==> src/rtl/fifo_seq_pkg.sv <==
// Shared types and default constants for the FIFO bank sequencer.
package fifo_seq_pkg;

    // Default bank geometry
    localparam int unsigned DefNumFifo = 8;
    localparam int unsigned DefDepth   = 8;
    localparam int unsigned DefDw      = 8;

    // Sequencer phases: load the bank lane by lane, read it in lockstep, then signal completion
    typedef enum logic [1:0] {
        IDLE,
        FILL,
        DRAIN,
        DONE
    } seq_state_t;

    // Counter width that stays legal when the count range is a single value
    function automatic int unsigned cnt_width(input int unsigned n);
        return (n > 1) ? $clog2(n) : 1;
    endfunction

endpackage

==> src/rtl/fifo_bank_seq_if.sv <==
// Input byte stream and FIFO bank control/status bundle around the sequencer.
// master: the sequencer. slave: the host load path plus the FIFO bank.
interface fifo_bank_seq_if
    import fifo_seq_pkg::*;
#(
    parameter int unsigned NUM_FIFO = DefNumFifo,
    parameter int unsigned DW       = DefDw
);

    // Host byte stream
    logic                in_valid;
    logic [DW-1:0]       in_data;
    logic                in_ready;

    // FIFO bank side
    logic [NUM_FIFO-1:0] fifo_wren;
    logic [DW-1:0]       fifo_wdata;
    logic [NUM_FIFO-1:0] fifo_full;
    logic [NUM_FIFO-1:0] fifo_rden;
    logic [NUM_FIFO-1:0] fifo_empty;
    logic                drain_valid;

    modport master (
        input  in_valid,
        input  in_data,
        input  fifo_full,
        input  fifo_empty,
        output in_ready,
        output fifo_wren,
        output fifo_wdata,
        output fifo_rden,
        output drain_valid
    );

    modport slave (
        output in_valid,
        output in_data,
        output fifo_full,
        output fifo_empty,
        input  in_ready,
        input  fifo_wren,
        input  fifo_wdata,
        input  fifo_rden,
        input  drain_valid
    );

endinterface

==> src/rtl/fifo_bank_seq.sv <==
// Sequencer for a bank of byte FIFOs: fills lane 0..NUM_FIFO-1 from one stream,
// DEPTH bytes each, then reads every lane in lockstep for DEPTH reads.
module fifo_bank_seq
    import fifo_seq_pkg::*;
#(
    parameter int unsigned NUM_FIFO = DefNumFifo,
    parameter int unsigned DEPTH    = DefDepth,
    parameter int unsigned DW       = DefDw
) (
    input  logic            clk,
    input  logic            rst,
    input  logic            start,
    fifo_bank_seq_if.master bus,
    output logic            busy,
    output logic            done
);

    localparam int unsigned SW = cnt_width(NUM_FIFO);
    localparam int unsigned CW = cnt_width(DEPTH);
    localparam logic [SW-1:0] SelLast = SW'(NUM_FIFO - 1);
    localparam logic [CW-1:0] CntLast = CW'(DEPTH - 1);

    seq_state_t          state_q;
    logic [SW-1:0]       sel_q;
    logic [CW-1:0]       cnt_q;
    logic                drain_valid_q;

    logic                in_ready;
    logic                wr_hs;
    logic                rd_go;
    logic [NUM_FIFO-1:0] wren;
    logic [DW-1:0]       wdata;

    // Handshake and enable decode from current state, lane select and bank flags
    always_comb begin
        in_ready = (state_q == FILL) && !bus.fifo_full[sel_q];
        wr_hs    = in_ready && bus.in_valid;
        // All lanes must hold a byte so every lane advances together
        rd_go    = (state_q == DRAIN) && !(|bus.fifo_empty);
        wren     = '0;
        for (int i = 0; i < int'(NUM_FIFO); i++) begin
            wren[i] = wr_hs && (sel_q == SW'(i));
        end
        wdata    = bus.in_data;
    end

    assign bus.in_ready    = in_ready;
    assign bus.fifo_wren   = wren;
    assign bus.fifo_wdata  = wdata;
    assign bus.fifo_rden   = rd_go ? '1 : '0;
    assign bus.drain_valid = drain_valid_q;
    assign busy            = (state_q != IDLE);
    assign done            = (state_q == DONE);

    // Phase sequencing with lane select and per-lane byte / read counter
    always_ff @(posedge clk) begin
        if (rst) begin
            state_q <= IDLE;
            sel_q   <= '0;
            cnt_q   <= '0;
        end else begin
            unique case (state_q)
                IDLE: begin
                    if (start) begin
                        state_q <= FILL;
                        sel_q   <= '0;
                        cnt_q   <= '0;
                    end
                end
                FILL: begin
                    if (wr_hs) begin
                        if (cnt_q == CntLast) begin
                            cnt_q <= '0;
                            if (sel_q == SelLast) begin
                                // Lane select parks at 0 rather than wrapping past the bank
                                sel_q   <= '0;
                                state_q <= DRAIN;
                            end else begin
                                sel_q <= sel_q + 1'b1;
                            end
                        end else begin
                            cnt_q <= cnt_q + 1'b1;
                        end
                    end
                end
                DRAIN: begin
                    if (rd_go) begin
                        if (cnt_q == CntLast) begin
                            cnt_q   <= '0;
                            state_q <= DONE;
                        end else begin
                            cnt_q <= cnt_q + 1'b1;
                        end
                    end
                end
                DONE: begin
                    state_q <= IDLE;
                end
                default: begin
                    state_q <= IDLE;
                end
            endcase
        end
    end

    // FIFO read data appears one cycle after rden, so valid trails the read by one cycle
    always_ff @(posedge clk) begin
        if (rst) begin
            drain_valid_q <= 1'b0;
        end else begin
            drain_valid_q <= rd_go;
        end
    end

endmodule

==> src/flat_wrapper.sv <==
// flat-port wrapper written by rule: the top's interface ports become plain ports
module fifo_bank_seq_flat import fifo_seq_pkg::*;
#(
    parameter int unsigned NUM_FIFO = DefNumFifo,
    parameter int unsigned DEPTH    = DefDepth,
    parameter int unsigned DW       = DefDw
)
  (clk, rst, start, busy, done, bus_in_valid, bus_in_data, bus_fifo_full, bus_fifo_empty, bus_in_ready, bus_fifo_wren, bus_fifo_wdata, bus_fifo_rden, bus_drain_valid);
  fifo_bank_seq_if #(.NUM_FIFO(NUM_FIFO), .DW(DW)) bus_i ();
  input  logic clk;
  input  logic rst;
  input  logic start;
  output logic busy;
  output logic done;
  input wire logic [$bits(bus_i.in_valid)-1:0] bus_in_valid;
  input wire logic [$bits(bus_i.in_data)-1:0] bus_in_data;
  input wire logic [$bits(bus_i.fifo_full)-1:0] bus_fifo_full;
  input wire logic [$bits(bus_i.fifo_empty)-1:0] bus_fifo_empty;
  output wire logic [$bits(bus_i.in_ready)-1:0] bus_in_ready;
  output wire logic [$bits(bus_i.fifo_wren)-1:0] bus_fifo_wren;
  output wire logic [$bits(bus_i.fifo_wdata)-1:0] bus_fifo_wdata;
  output wire logic [$bits(bus_i.fifo_rden)-1:0] bus_fifo_rden;
  output wire logic [$bits(bus_i.drain_valid)-1:0] bus_drain_valid;
  assign bus_i.in_valid = bus_in_valid;
  assign bus_i.in_data = bus_in_data;
  assign bus_i.fifo_full = bus_fifo_full;
  assign bus_i.fifo_empty = bus_fifo_empty;
  assign bus_in_ready = bus_i.in_ready;
  assign bus_fifo_wren = bus_i.fifo_wren;
  assign bus_fifo_wdata = bus_i.fifo_wdata;
  assign bus_fifo_rden = bus_i.fifo_rden;
  assign bus_drain_valid = bus_i.drain_valid;
  fifo_bank_seq #(.NUM_FIFO(NUM_FIFO), .DEPTH(DEPTH), .DW(DW)) u_core (.clk(clk), .rst(rst), .start(start), .bus(bus_i), .busy(busy), .done(done));
endmodule
==> config.mk <==
export PLATFORM = asap7
export DESIGN_NAME = fifo_bank_seq_flat
export DESIGN_NICKNAME = d
export VERILOG_FILES = /design/src/rtl/fifo_seq_pkg.sv /design/src/rtl/fifo_bank_seq_if.sv /design/src/rtl/fifo_bank_seq.sv /design/src/flat_wrapper.sv
export SDC_FILE = /design/constraint.sdc
export NUM_CORES = 1
export LEC_CHECK = 0
export ABC_AREA = 1
export BUFFER_PORTS_ARGS = -buffer_cell BUFx2_ASAP7_75t_R
export CORE_UTILIZATION = 50
export CORNER = BC
export CTS_BUF_LIST = BUFx8_ASAP7_75t_R
export DETAILED_ROUTE_END_ITERATION = 8
export GPL_TIMING_DRIVEN = 0
export PLACE_DENSITY_LB_ADDON = 0.25
export SYNTH_ARGS = -nofsm -noshare
export SYNTH_HDL_FRONTEND = slang
export SYNTH_SLANG_ARGS = --single-unit
==> constraint.sdc <==
# times in ps, capacitances in fF
create_clock -name clk -period 240 [get_ports clk]
set_clock_uncertainty 5 [all_clocks]
set_input_delay 24 -clock clk [delete_from_list [all_inputs] [get_ports clk]]
set_output_delay 24 -clock clk [all_outputs]
set_load 2 [all_outputs]
==> summary.txt, run 1 <==
YOSYS
----------------------------------------------------------------------------------------------------
Sequential cell area fraction in the yosys report .....................................        16.2%
Total of warnings raised by yosys .....................................................            1
Mapped Cells ..........................................................................          152
Syn_area_per_cell .....................................................................   0.106 um^2
Syn nets ..............................................................................          180
Seq cells post-synth ..................................................................            9
Library cells used by synthesis .......................................................           24
Netlist Area Pre-Place ................................................................    16.2 um^2

ROUTE
----------------------------------------------------------------------------------------------------
Overall routed net length .............................................................       329 um
Number of vias per cell ...............................................................         5.56
First-pass DRT Iterations .............................................................            2
Violation count after the first detailed-route iteration ..............................           11
Antenna violation net count after detailed routing ....................................            0
Vias post-DR ..........................................................................         1368
Average wire length per cell after detail routing .....................................      1.34 um
Number of remaining DRC errors ........................................................            0

LAYOUT
----------------------------------------------------------------------------------------------------
Filler cells ..........................................................................          184
Post-layout nets ......................................................................          235
Commonest cells after routing, fill and taps aside .................................... BUFx2_ASAP7_75t_R, INVx1_ASAP7_75t_R, AND3x1_ASAP7_75t_R, AOI21x1_ASAP7_75t_R, NOR2x1_ASAP7_75t_R
Layout overhead on the synthesized area ...............................................        35.1%
Antenna diode count ...................................................................            0
Share of post-route cells with drive strength above 1 .................................        47.1%
Final design area excluding fillers ...................................................    21.8 um^2
Most common cell after layout, fill and taps aside .................................... BUFx2_ASAP7_75t_R
Area occupied by registers ............................................................    2.64 um^2
Footprint of the multi-input gates ....................................................    10.5 um^2

PLACED DESIGN
----------------------------------------------------------------------------------------------------
Detail Placement HPWL .................................................................       280 um
GPL Wtd Cong ..........................................................................        0.502
Cell area after placement .............................................................    20.7 um^2
Pre-CTS WS ............................................................................      15.3 ps
Port buffer count .....................................................................           46

SETUP PATH
----------------------------------------------------------------------------------------------------
Crit path top cell by count ........................................................... NOR2x2_ASAP7_75t_R
Critical-path cell with the highest stage delay ....................................... DFFHQNx2_ASAP7_75t_R
Signal arrival time at the worst endpoint .............................................       211 ps
Data required time of the critical path ...............................................       211 ps
Critical Setup Path Class ............................................................. register to primary output
Worst path bufs/invs ..................................................................            2
Worst path max stage delay ............................................................        53 ps
Largest delay share family, worst path ................................................ simple AND/OR/NAND/NOR gates
Category of the worst setup path launch point .........................................     register
Highest net fanout along the worst path ...............................................            8
Chain of cells forming the critical path .............................................. BUFx12f > NOR2x2 > OAI21x1 > AOI21x1 > NOR2x2 > NAND2x2 > NOR2x2 > AND3x1 > BUFx3
Kind of end point of the critical path ................................................ primary output

CLOCK TREE
----------------------------------------------------------------------------------------------------
Clock buffer count from CTS ...........................................................            3
Clk sinks .............................................................................            9
Clock tree root buffer cell ........................................................... BUFx8_ASAP7_75t_R
TritonCTS clock tree ..................................................................         done
Later-pin clock latency in the skew report ............................................        32 ps
Clock-pin slew reported for the worst setup and hold paths after clock tree synthesis .         8 ps
Bufs on Longest Clock Path ............................................................            2
H-Tree Depth ..........................................................................            1

STA
----------------------------------------------------------------------------------------------------
Pins over their slew limit ............................................................            0
Count of final hold-check violations ..................................................            0
Min cycle time layout .................................................................       240 ps
Unrepaired setup endpoints after global routing .......................................          yes
Aggregate negative setup slack ........................................................         0 ps
Share of the clock period used by the worst path after layout .........................        99.8%
Tightest Pin Transition ...............................................................      48.5 ps
Maximum frequency from static timing analysis .........................................     4170 MHz
Final setup viols .....................................................................            0
Max_slew headroom .....................................................................        84.8%
Final worst-path setup slack ..........................................................     0.410 ps

POWER AND IR DROP
----------------------------------------------------------------------------------------------------
Internal power summed over all cells ..................................................       206 uW
Sw frac ...............................................................................        42.2%
NetSw .................................................................................       151 uW
Part of the total power dissipated in the clock network ...............................        22.3%
Leak pwr ..............................................................................    0.0145 uW
Combinational cell fraction of total power ............................................        54.6%
IR drop worst, VDD ....................................................................      8940 uV
Power per Cell Area ................................................................... 16400 nW/um^2
Sequential group share of total power .................................................        23.2%

FLOORPLAN
----------------------------------------------------------------------------------------------------
Core Box Area .........................................................................    30.3 um^2
Initial core utilization ..............................................................        53.3%
Placement Rows ........................................................................           20
Ports placed on the boundary ..........................................................           56
Area of the die .......................................................................    59.0 um^2
Die Width .............................................................................      7.68 um
Y dimension of the die ................................................................      7.68 um

GLOBAL ROUTE
----------------------------------------------------------------------------------------------------
Combined global-route utilization of all metal layers .................................        7.00%
Pin count of the biggest net entering global routing ..................................           10
Global-route wire length before repair ................................................       550 um
Via count of the first global-routing pass ............................................         1408
Global route overflow .................................................................            0

MIN PATH
----------------------------------------------------------------------------------------------------
Path class of the lowest-slack min-delay path ......................................... input pin to register

FLOW RUN
----------------------------------------------------------------------------------------------------
Max-Cap Viols .........................................................................            0

RUN STATUS
----------------------------------------------------------------------------------------------------
Run status ............................................................................ complete, no violations

==> cell families (layout without fill, tap and decap cells) <==
family	Yosys count	in the layout	synth area share, %
and+or+nand+nor	61	61	38.1
buffers and inverters	47	101	19.7
AOI/OAI and AO/OA	34	34	25.0
DFF	9	9	16.2
xor gates and xnor gates	1	1	0.993
==> power groups by stage <==
stage / combinational, uW / clock [uW] / sequential (uW)
after global routing: 204 / 82.8 / 83.3
after detailed placement: 184 / 0 / 83.6
after floorplan: 157 / 0 / 82.2
after CTS: 194 / 80.1 / 82.7
after global placement: 182 / 0 / 83.1
final: 195 / 79.6 / 82.7
==> routing by layer <==
layer | GRT usage (%) | wire length (um)
M7 | 0 | 0
M3 | 13.7 | 154
M4 | 2.90 | 34
M5 | 3.32 | 27
M6 | 0 | 0
M2 | 14.4 | 112
==> flip-flops by register name, indices dropped and copies added, names as in the netlist <==
| name | cells |
|---|---|
| u_core.bus.drain_valid | 1 |
| u_core.cnt_q | 3 |
| u_core.sel_q | 3 |
| u_core.state_q | 2 |
==> Yosys cell counts <==
cell / instances / area, um^2
NAND2x1_ASAP7_75t_R: 11 / 0.962
NAND3x1_ASAP7_75t_R: 7 / 1.12
OA31x2_ASAP7_75t_R: 1 / 0.219
AO21x1_ASAP7_75t_R: 4 / 0.350
OA21x2_ASAP7_75t_R: 2 / 0.204
OAI21x1_ASAP7_75t_R: 12 / 1.40
INVx4_ASAP7_75t_R: 1 / 0.0875
BUFx12f_ASAP7_75t_R: 2 / 0.525
AOI21x1_ASAP7_75t_R: 14 / 1.63
NAND2x2_ASAP7_75t_R: 1 / 0.146
BUFx2_ASAP7_75t_R: 17 / 1.24
BUFx6f_ASAP7_75t_R: 1 / 0.146
NOR2x2_ASAP7_75t_R: 3 / 0.437
XNOR2x2_ASAP7_75t_R: 1 / 0.160
INVx2_ASAP7_75t_R: 3 / 0.175
OR2x2_ASAP7_75t_R: 1 / 0.0875
INVx1_ASAP7_75t_R: 23 / 1.01
NOR2x1_ASAP7_75t_R: 16 / 1.40
AND3x1_ASAP7_75t_R: 14 / 1.22
DFFHQNx1_ASAP7_75t_R: 9 / 2.62
AND2x2_ASAP7_75t_R: 6 / 0.525
NOR3x1_ASAP7_75t_R: 1 / 0.160
AO31x2_ASAP7_75t_R: 1 / 0.233
OR3x1_ASAP7_75t_R: 1 / 0.0875
==> final timing paths <==
path | startpoint | endpoint | slack [ps] | depth (start not counted)
max | u_core.sel_q[0] | bus_fifo_wren[4] | 0.4 | 9
min | rst | u_core.sel_q[2] | 6 | 2
max reg2reg | u_core.sel_q[0] | u_core.cnt_q[2] | 24 | 10
min reg2reg | u_core.cnt_q[2] | u_core.cnt_q[2] | 47 | 2
==> worst reg2reg max path, delay by kind of cell (launching register included) <==
kind / cells / stage delay, ps
compound gates: 5 / 74
flops: 1 / 53
buf+inv: 2 / 38
simple gates: 3 / 35
==> stage by stage <==
| stage | utilization [%] | hold slack (ps) | std cells | total power, uW |
|---|---|---|---|---|
| after detailed placement | 68.2 | 39.6 | 238 | 268 |
| final | 72.0 | 5.96 | 246 | 357 |
| after global placement | 68.2 | 39.2 | 238 | 266 |
| after CTS | 71.5 | 6.02 | 245 | 356 |
| after floorplan | - | 36.0 | 152 | 239 |
| after global routing | 72.0 | 6.60 | 246 | 370 |
==> final cells by class <==
cell class / count / share of cell area (%)
multi-input cells: 96 / 48.2
inverters: 27 / 5.81
repair buffers: 50 / 17.2
well taps: 40 / 5.34
plain buffers: 20 / 8.75
clock inverters: 1 / 0.200
clock buffers: 3 / 2.40
flip-flops and latches: 9 / 12.1
==> timing repair <==
| action | 4_1_cts | 5_1_grt |
|---|---|---|
| setup endpoints to repair | 8 | 8 |
| resized for setup | 4 | 3 |
| hold buffers | 0 | 0 |
| pin swaps | 7 | 1 |
| endpoints found under the hold margin | 0 | 0 |
| setup buffers | 3 | 1 |
| gates cloned | 0 | 0 |
(Power assumes the default switching activity.)
==> inputs of run 2 (changes only) <==
==> constraint.sdc (replaced) <==
# times in ps, capacitances in fF
create_clock -name clk -period 250 [get_ports clk]
set_clock_uncertainty 5 [all_clocks]
set_input_delay 25 -clock clk [delete_from_list [all_inputs] [get_ports clk]]
set_output_delay 25 -clock clk [all_outputs]
set_load 2 [all_outputs]
==> summary.txt, run 2 (same netlist as run 1, synthesis figures left out) <==
LAYOUT
----------------------------------------------------------------------------------------------------
Most common cell after layout, fill and taps aside .................................... BUFx2_ASAP7_75t_R   unchanged
Area occupied by registers ............................................................    2.64 um^2   unchanged
Post-layout nets ......................................................................          235   unchanged
Final non-filler cell total ...........................................................          246   unchanged
Commonest cells after routing, fill and taps aside .................................... BUFx2_ASAP7_75t_R, INVx1_ASAP7_75t_R, AND3x1_ASAP7_75t_R, AOI21x1_ASAP7_75t_R, NOR2x1_ASAP7_75t_R   unchanged
Biggest regs .......................................................................... u_core.cnt_q x3, u_core.sel_q x3, u_core.state_q x2   unchanged
Layout overhead on the synthesized area ...............................................        35.6%   was 35.1%
Footprint of the multi-input gates ....................................................    10.6 um^2   was 10.5 um^2
Filler cells ..........................................................................          183   was 184
Final design area excluding fillers ...................................................    21.9 um^2   was 21.8 um^2
Antenna diode count ...................................................................            0   unchanged
Share of post-route cells with drive strength above 1 .................................        47.6%   was 47.1%

STA
----------------------------------------------------------------------------------------------------
Share of the clock period used by the worst path after layout .........................        98.0%
Count of final hold-check violations ..................................................            0   unchanged
Min cycle time layout .................................................................       245 ps
Max_slew headroom .....................................................................        84.8%   about the same
Aggregate negative setup slack ........................................................         0 ps   unchanged
Maximum frequency from static timing analysis .........................................     4080 MHz
Pins over their slew limit ............................................................            0   unchanged
Tightest Pin Transition ...............................................................      48.6 ps   was 48.5 ps
Unrepaired setup endpoints after global routing .......................................          yes   unchanged
Fin Hold WS ...........................................................................      7.24 ps   was 5.96 ps
Final setup viols .....................................................................            0   unchanged

FLOORPLAN
----------------------------------------------------------------------------------------------------
Ports placed on the boundary ..........................................................           56   unchanged
Placement Rows ........................................................................           20   unchanged
Y dimension of the die ................................................................      7.68 um   unchanged
Die Width .............................................................................      7.68 um   unchanged
Area of the die .......................................................................    59.0 um^2   unchanged
Initial core utilization ..............................................................        53.3%   unchanged
Core Box Area .........................................................................    30.3 um^2   unchanged

CLOCK TREE
----------------------------------------------------------------------------------------------------
Clk sinks .............................................................................            9   unchanged
H-Tree Depth ..........................................................................            1   unchanged
TritonCTS clock tree ..................................................................         done   unchanged
Number of buffers added to fix hold violations after cts ..............................            0   unchanged
Clock-pin slew reported for the worst setup and hold paths after clock tree synthesis .         8 ps   about the same
Clock buffer count from CTS ...........................................................            3   unchanged
Bufs on Longest Clock Path ............................................................            2   unchanged
Later-pin clock latency in the skew report ............................................        32 ps   about the same
Clock tree root buffer cell ........................................................... BUFx8_ASAP7_75t_R   unchanged

POWER AND IR DROP
----------------------------------------------------------------------------------------------------
Leak pwr ..............................................................................    0.0147 uW   was 0.0145 uW
Power per Cell Area ................................................................... 15700 nW/um^2   was 16400 nW/um^2
Tot Pwr ...............................................................................       344 uW   was 357 uW
IR drop worst, VDD ....................................................................      8610 uV   was 8940 uV

PLACED DESIGN
----------------------------------------------------------------------------------------------------
Cell area after placement .............................................................    20.7 um^2   unchanged
GPL Wtd Cong ..........................................................................        0.502   unchanged
Detail Placement HPWL .................................................................       280 um   unchanged
Number of cells in the design after placement .........................................          238   unchanged
Port buffer count .....................................................................           46   unchanged

SETUP PATH
----------------------------------------------------------------------------------------------------
Largest delay share family, worst path ................................................ simple AND/OR/NAND/NOR gates   unchanged
Data required time of the critical path ...............................................       220 ps   was 211 ps
Worst path max stage delay ............................................................        55 ps   was 53 ps
Highest net fanout along the worst path ...............................................            8   unchanged
Kind of end point of the critical path ................................................ primary output   unchanged
Chain of cells forming the critical path .............................................. BUFx12f > NOR2x2 > OAI21x1 > AOI21x1 > NOR2x2 > NAND2x2 > NOR2x2 > AND3x1 > BUFx3   unchanged
Critical-path cell with the highest stage delay ....................................... DFFHQNx2_ASAP7_75t_R   unchanged
Signal arrival time at the worst endpoint .............................................       215 ps   was 211 ps
Category of the worst setup path launch point .........................................     register   unchanged
Worst path bufs/invs ..................................................................            2   unchanged
Critical Setup Path Class ............................................................. register to primary output   unchanged
Crit path top cell by count ........................................................... NOR2x2_ASAP7_75t_R   unchanged

ROUTE
----------------------------------------------------------------------------------------------------
Average wire length per cell after detail routing .....................................      1.37 um   was 1.34 um
First-pass DRT Iterations .............................................................            2   unchanged
Vias post-DR ..........................................................................         1388   was 1368
Antenna violation net count after detailed routing ....................................            0   unchanged
Overall routed net length .............................................................       336 um   was 329 um
Number of remaining DRC errors ........................................................            0   unchanged
Violation count after the first detailed-route iteration ..............................           10   was 11
Number of vias per cell ...............................................................         5.64   was 5.56

GLOBAL ROUTE
----------------------------------------------------------------------------------------------------
Global route overflow .................................................................            0   unchanged
Pin count of the biggest net entering global routing ..................................           11   was 10
Via count of the first global-routing pass ............................................         1394   was 1408
Combined global-route utilization of all metal layers .................................        6.90%   was 7.00%
Global-route wire length before repair ................................................       543 um   was 550 um

FLOW RUN
----------------------------------------------------------------------------------------------------
Max-Cap Viols .........................................................................            0   unchanged

RUN STATUS
----------------------------------------------------------------------------------------------------
Run status ............................................................................ complete, no violations   unchanged

MIN PATH
----------------------------------------------------------------------------------------------------
Path class of the lowest-slack min-delay path ......................................... input pin to register   unchanged

[run 2: per-layer routing]
| layer | part of all wire [%] | global-route usage (%) | up-vias | wire (um) |
|---|---|---|---|---|
| M1 | - | - | 575 | - |
| M2 | 33 | 14.3 | 677 | 111 |
| M3 | 48 | 13.3 | 97 | 162 |
| M4 | 10 | 2.90 | 39 | 34 |
| M5 | 8.0 | 3.32 | 0 | 27 |
| M6 | 0 | 0 | 0 | 0 |
| M7 | 0 | 0 | - | 0 |
[run 2: path summary, 6_finish.rpt]
path / startpoint / end / slack (ps) / depth (start not counted)
worst max-delay path: u_core.sel_q[0] / bus_fifo_wren[7] / 5 / 9
worst min-delay path: rst / u_core.cnt_q[0] / 7 / 2
worst max register to register: u_core.sel_q[0] / u_core.cnt_q[2] / 31 / 10
worst min register to register: u_core.cnt_q[2] / u_core.cnt_q[2] / 47 / 2
[run 2: cell type report]
| class | count | area share, % |
|---|---|---|
| plain buffers | 20 | 8.72 |
| flip-flops and latches | 9 | 12.1 |
| clock inverters | 1 | 0.200 |
| multi-input cells | 96 | 48.3 |
| well taps | 40 | 5.33 |
| clock buffers | 3 | 2.40 |
| repair buffers | 50 | 17.2 |
| inverters | 27 | 5.79 |
[run 2: power breakdown]
part | total [uW] | internal (uW) | switching, uW
Combinational | 188 | 76.7 | 111
Sequential | 79.9 | 66.8 | 13.0
Clock | 76.5 | 55.0 | 21.6
[run 2: what timing repair did]
| item | in CTS | in global routing |
|---|---|---|
| setup endpoints to repair | 8 | 8 |
| gates cloned | 0 | 0 |
| setup buffers | 0 | 4 |
| resized for setup | 2 | 7 |
| pin swaps | 0 | 9 |
| endpoints found under the hold margin | 0 | 0 |
[run 2: stage by stage]
stage,worst slack (ps),utilization (%)
final,4.96,72.2
after global routing,-1.64,72.2
after CTS,4.13,70.3
after detailed placement,24.3,68.2
after global placement,27.2,68.2
after floorplan,46.6,-
==> inputs of run 3 (changes only) <==
--- a/config.mk
+++ b/config.mk
@@ -7,7 +7,9 @@
 export LEC_CHECK = 0
 export ABC_AREA = 1
 export BUFFER_PORTS_ARGS = -buffer_cell BUFx2_ASAP7_75t_R
-export CORE_UTILIZATION = 50
+export CELL_PAD_IN_SITES_DETAIL_PLACEMENT = 1
+export CELL_PAD_IN_SITES_GLOBAL_PLACEMENT = 1
+export CORE_UTILIZATION = 36
 export CORNER = BC
 export CTS_BUF_LIST = BUFx8_ASAP7_75t_R
 export DETAILED_ROUTE_END_ITERATION = 8
==> summary.txt, run 3 (same netlist as run 1, synthesis figures left out) <==
RUN STATUS
----------------------------------------------------------------------------------------------------
Run status ............................................................................ complete, no violations   unchanged

CLOCK TREE
----------------------------------------------------------------------------------------------------
Clock-pin slew reported for the worst setup and hold paths after clock tree synthesis .         8 ps   about the same
Number of buffers added to fix hold violations after cts ..............................            0   unchanged
Clock buffer count from CTS ...........................................................            3   unchanged
Clock tree root buffer cell ........................................................... BUFx8_ASAP7_75t_R   unchanged
Bufs on Longest Clock Path ............................................................            2   unchanged
TritonCTS clock tree ..................................................................         done   unchanged
H-Tree Depth ..........................................................................            1   unchanged
Clk sinks .............................................................................            9   unchanged
Later-pin clock latency in the skew report ............................................        32 ps   about the same

SETUP PATH
----------------------------------------------------------------------------------------------------
Critical Setup Path Class ............................................................. register to primary output   unchanged
Crit path top cell by count ........................................................... NOR2x2_ASAP7_75t_R   unchanged
Critical-path cell with the highest stage delay ....................................... DFFHQNx2_ASAP7_75t_R   unchanged
Signal arrival time at the worst endpoint .............................................       217 ps   was 215 ps
Chain of cells forming the critical path .............................................. BUFx12f > NOR2x2 > OAI21x1 > AOI21x1 > NOR2x2 > NAND2x2 > NOR2x2 > AND3x1 > BUFx3   unchanged
Data required time of the critical path ...............................................       220 ps   about the same
Category of the worst setup path launch point .........................................     register   unchanged
Worst path max stage delay ............................................................        57 ps   was 55 ps
Highest net fanout along the worst path ...............................................            8   unchanged
Kind of end point of the critical path ................................................ primary output   unchanged
Reg2Reg Setup Slack ...................................................................        26 ps   was 31 ps

FLOW RUN
----------------------------------------------------------------------------------------------------
Max-Cap Viols .........................................................................            0   unchanged

FLOORPLAN
----------------------------------------------------------------------------------------------------
Area of the die .......................................................................    75.7 um^2   was 59.0 um^2
Die Width .............................................................................      8.70 um   was 7.68 um
Core Box Area .........................................................................    43.0 um^2   was 30.3 um^2
Initial core utilization ..............................................................        37.5%   was 53.3%
Placement Rows ........................................................................           24   was 20
Ports placed on the boundary ..........................................................           56   unchanged
Y dimension of the die ................................................................      8.70 um   was 7.68 um

LAYOUT
----------------------------------------------------------------------------------------------------
Commonest cells after routing, fill and taps aside .................................... BUFx2_ASAP7_75t_R, INVx1_ASAP7_75t_R, AND3x1_ASAP7_75t_R, AOI21x1_ASAP7_75t_R, NOR2x1_ASAP7_75t_R   unchanged
Antenna diode count ...................................................................            0   unchanged
Layout overhead on the synthesized area ...............................................        37.7%   was 35.6%
Most common cell after layout, fill and taps aside .................................... BUFx2_ASAP7_75t_R   unchanged
Util after Layout .....................................................................        51.7%   was 72.2%
Share of post-route cells with drive strength above 1 .................................        48.1%   was 47.6%
Post-layout nets ......................................................................          235   unchanged
Biggest regs .......................................................................... u_core.cnt_q x3, u_core.sel_q x3, u_core.state_q x2   unchanged
Final design area excluding fillers ...................................................    22.2 um^2   was 21.9 um^2

GLOBAL ROUTE
----------------------------------------------------------------------------------------------------
Pin count of the biggest net entering global routing ..................................           11   unchanged
Global-route wire length before repair ................................................       620 um   was 543 um
Via count of the first global-routing pass ............................................         1467   was 1394
Combined global-route utilization of all metal layers .................................        6.28%   was 6.90%
Global route overflow .................................................................            0   unchanged

POWER AND IR DROP
----------------------------------------------------------------------------------------------------
Tot Pwr ...............................................................................       346 uW   was 344 uW
Leak pwr ..............................................................................    0.0149 uW   was 0.0147 uW
Power per Cell Area ................................................................... 15600 nW/um^2   was 15700 nW/um^2
IR drop worst, VDD ....................................................................      3840 uV   was 8610 uV

STA
----------------------------------------------------------------------------------------------------
Fin Hold WS ...........................................................................      6.30 ps   was 7.24 ps
Unrepaired setup endpoints after global routing .......................................          yes   unchanged
Final worst-path setup slack ..........................................................      2.85 ps   was 4.96 ps
Final setup viols .....................................................................            0   unchanged
Maximum frequency from static timing analysis .........................................     4050 MHz   was 4080 MHz
Max_slew headroom .....................................................................        84.7%   was 84.8%
Min cycle time layout .................................................................       247 ps   was 245 ps
Pins over their slew limit ............................................................            0   unchanged
Count of final hold-check violations ..................................................            0   unchanged
Share of the clock period used by the worst path after layout .........................        98.9%   was 98.0%
Tightest Pin Transition ...............................................................      48.8 ps   was 48.6 ps

ROUTE
----------------------------------------------------------------------------------------------------
First-pass DRT Iterations .............................................................            2   unchanged
Overall routed net length .............................................................       370 um   was 336 um
Average wire length per cell after detail routing .....................................      1.46 um   was 1.37 um
Violation count after the first detailed-route iteration ..............................           16   was 10
Number of vias per cell ...............................................................         5.46   was 5.64
Number of remaining DRC errors ........................................................            0   unchanged
Antenna violation net count after detailed routing ....................................            0   unchanged
Vias post-DR ..........................................................................         1386   was 1388

MIN PATH
----------------------------------------------------------------------------------------------------
Path class of the lowest-slack min-delay path ......................................... input pin to register   unchanged

PLACED DESIGN
----------------------------------------------------------------------------------------------------
Pre-CTS WS ............................................................................      21.4 ps   was 24.3 ps
Detail Placement HPWL .................................................................       323 um   was 280 um
Port buffer count .....................................................................           46   unchanged
GPL Wtd Cong ..........................................................................        0.522   was 0.502
Cell area after placement .............................................................    20.9 um^2   was 20.7 um^2

run 3: layout make-up:
cell class / instances / area [um^2]
clock inverters: 1 / 0.0437
repair buffers: 50 / 3.82
fillers: 355 / 20.8
well taps: 48 / 1.40
plain buffers: 20 / 1.91
inverters: 27 / 1.27
multi-input cells: 96 / 10.6
clock buffers: 3 / 0.525
flip-flops and latches: 9 / 2.64
run 3: metrics by stage:
step / cells / TNS [ps]
after floorplan: 152 / 0
after global placement: 246 / 0
after detailed placement: 246 / 0
after CTS: 250 / 0
after global routing: 254 / -21.0
final: 254 / 0
run 3: timing repair:
item / 4_1_cts / 5_1_grt
resized for setup: 2 / 12
pin swaps: 0 / 10
endpoints found under the hold margin: 0 / 0
endpoints found under the setup margin: 8 / 8
setup buffers: 0 / 4
run 3: worst paths after layout:
| path | depth (start not counted) | end | startpoint |
|---|---|---|---|
| hold reg to reg | 2 | u_core.cnt_q[2] | u_core.cnt_q[2] |
| setup / recovery | 9 | bus_fifo_wren[3] | u_core.sel_q[0] |
| setup reg to reg | 10 | u_core.cnt_q[2] | u_core.sel_q[0] |
| hold / removal | 2 | u_core.cnt_q[0] | rst |
run 3: metal layers:
metal  up-vias  routed length (um)  track usage [%]
M1         575                   -                -
M6           0                   0                0
M2         697                 136             12.3
M3          73                 179             13.0
M5           0                  29             2.94
M7           -                   0                0
M4          41                  25             2.22
run 3: power by group:
part,switching [uW],total (uW),leakage (uW),internal (uW)
Sequential,13.1,79.9,0.00152,66.8
Combinational,112,190,0.0129,77.8
Clock,21.6,76.6,0.000473,55.0
run 3: critical path, delay by kind of cell, from the launching register on:
| kind | cells | cell delay (ps) |
|---|---|---|
| simple gates | 5 | 67 |
| flops | 1 | 57 |
| buf+inv | 2 | 37 |
| compound gates | 2 | 21 |
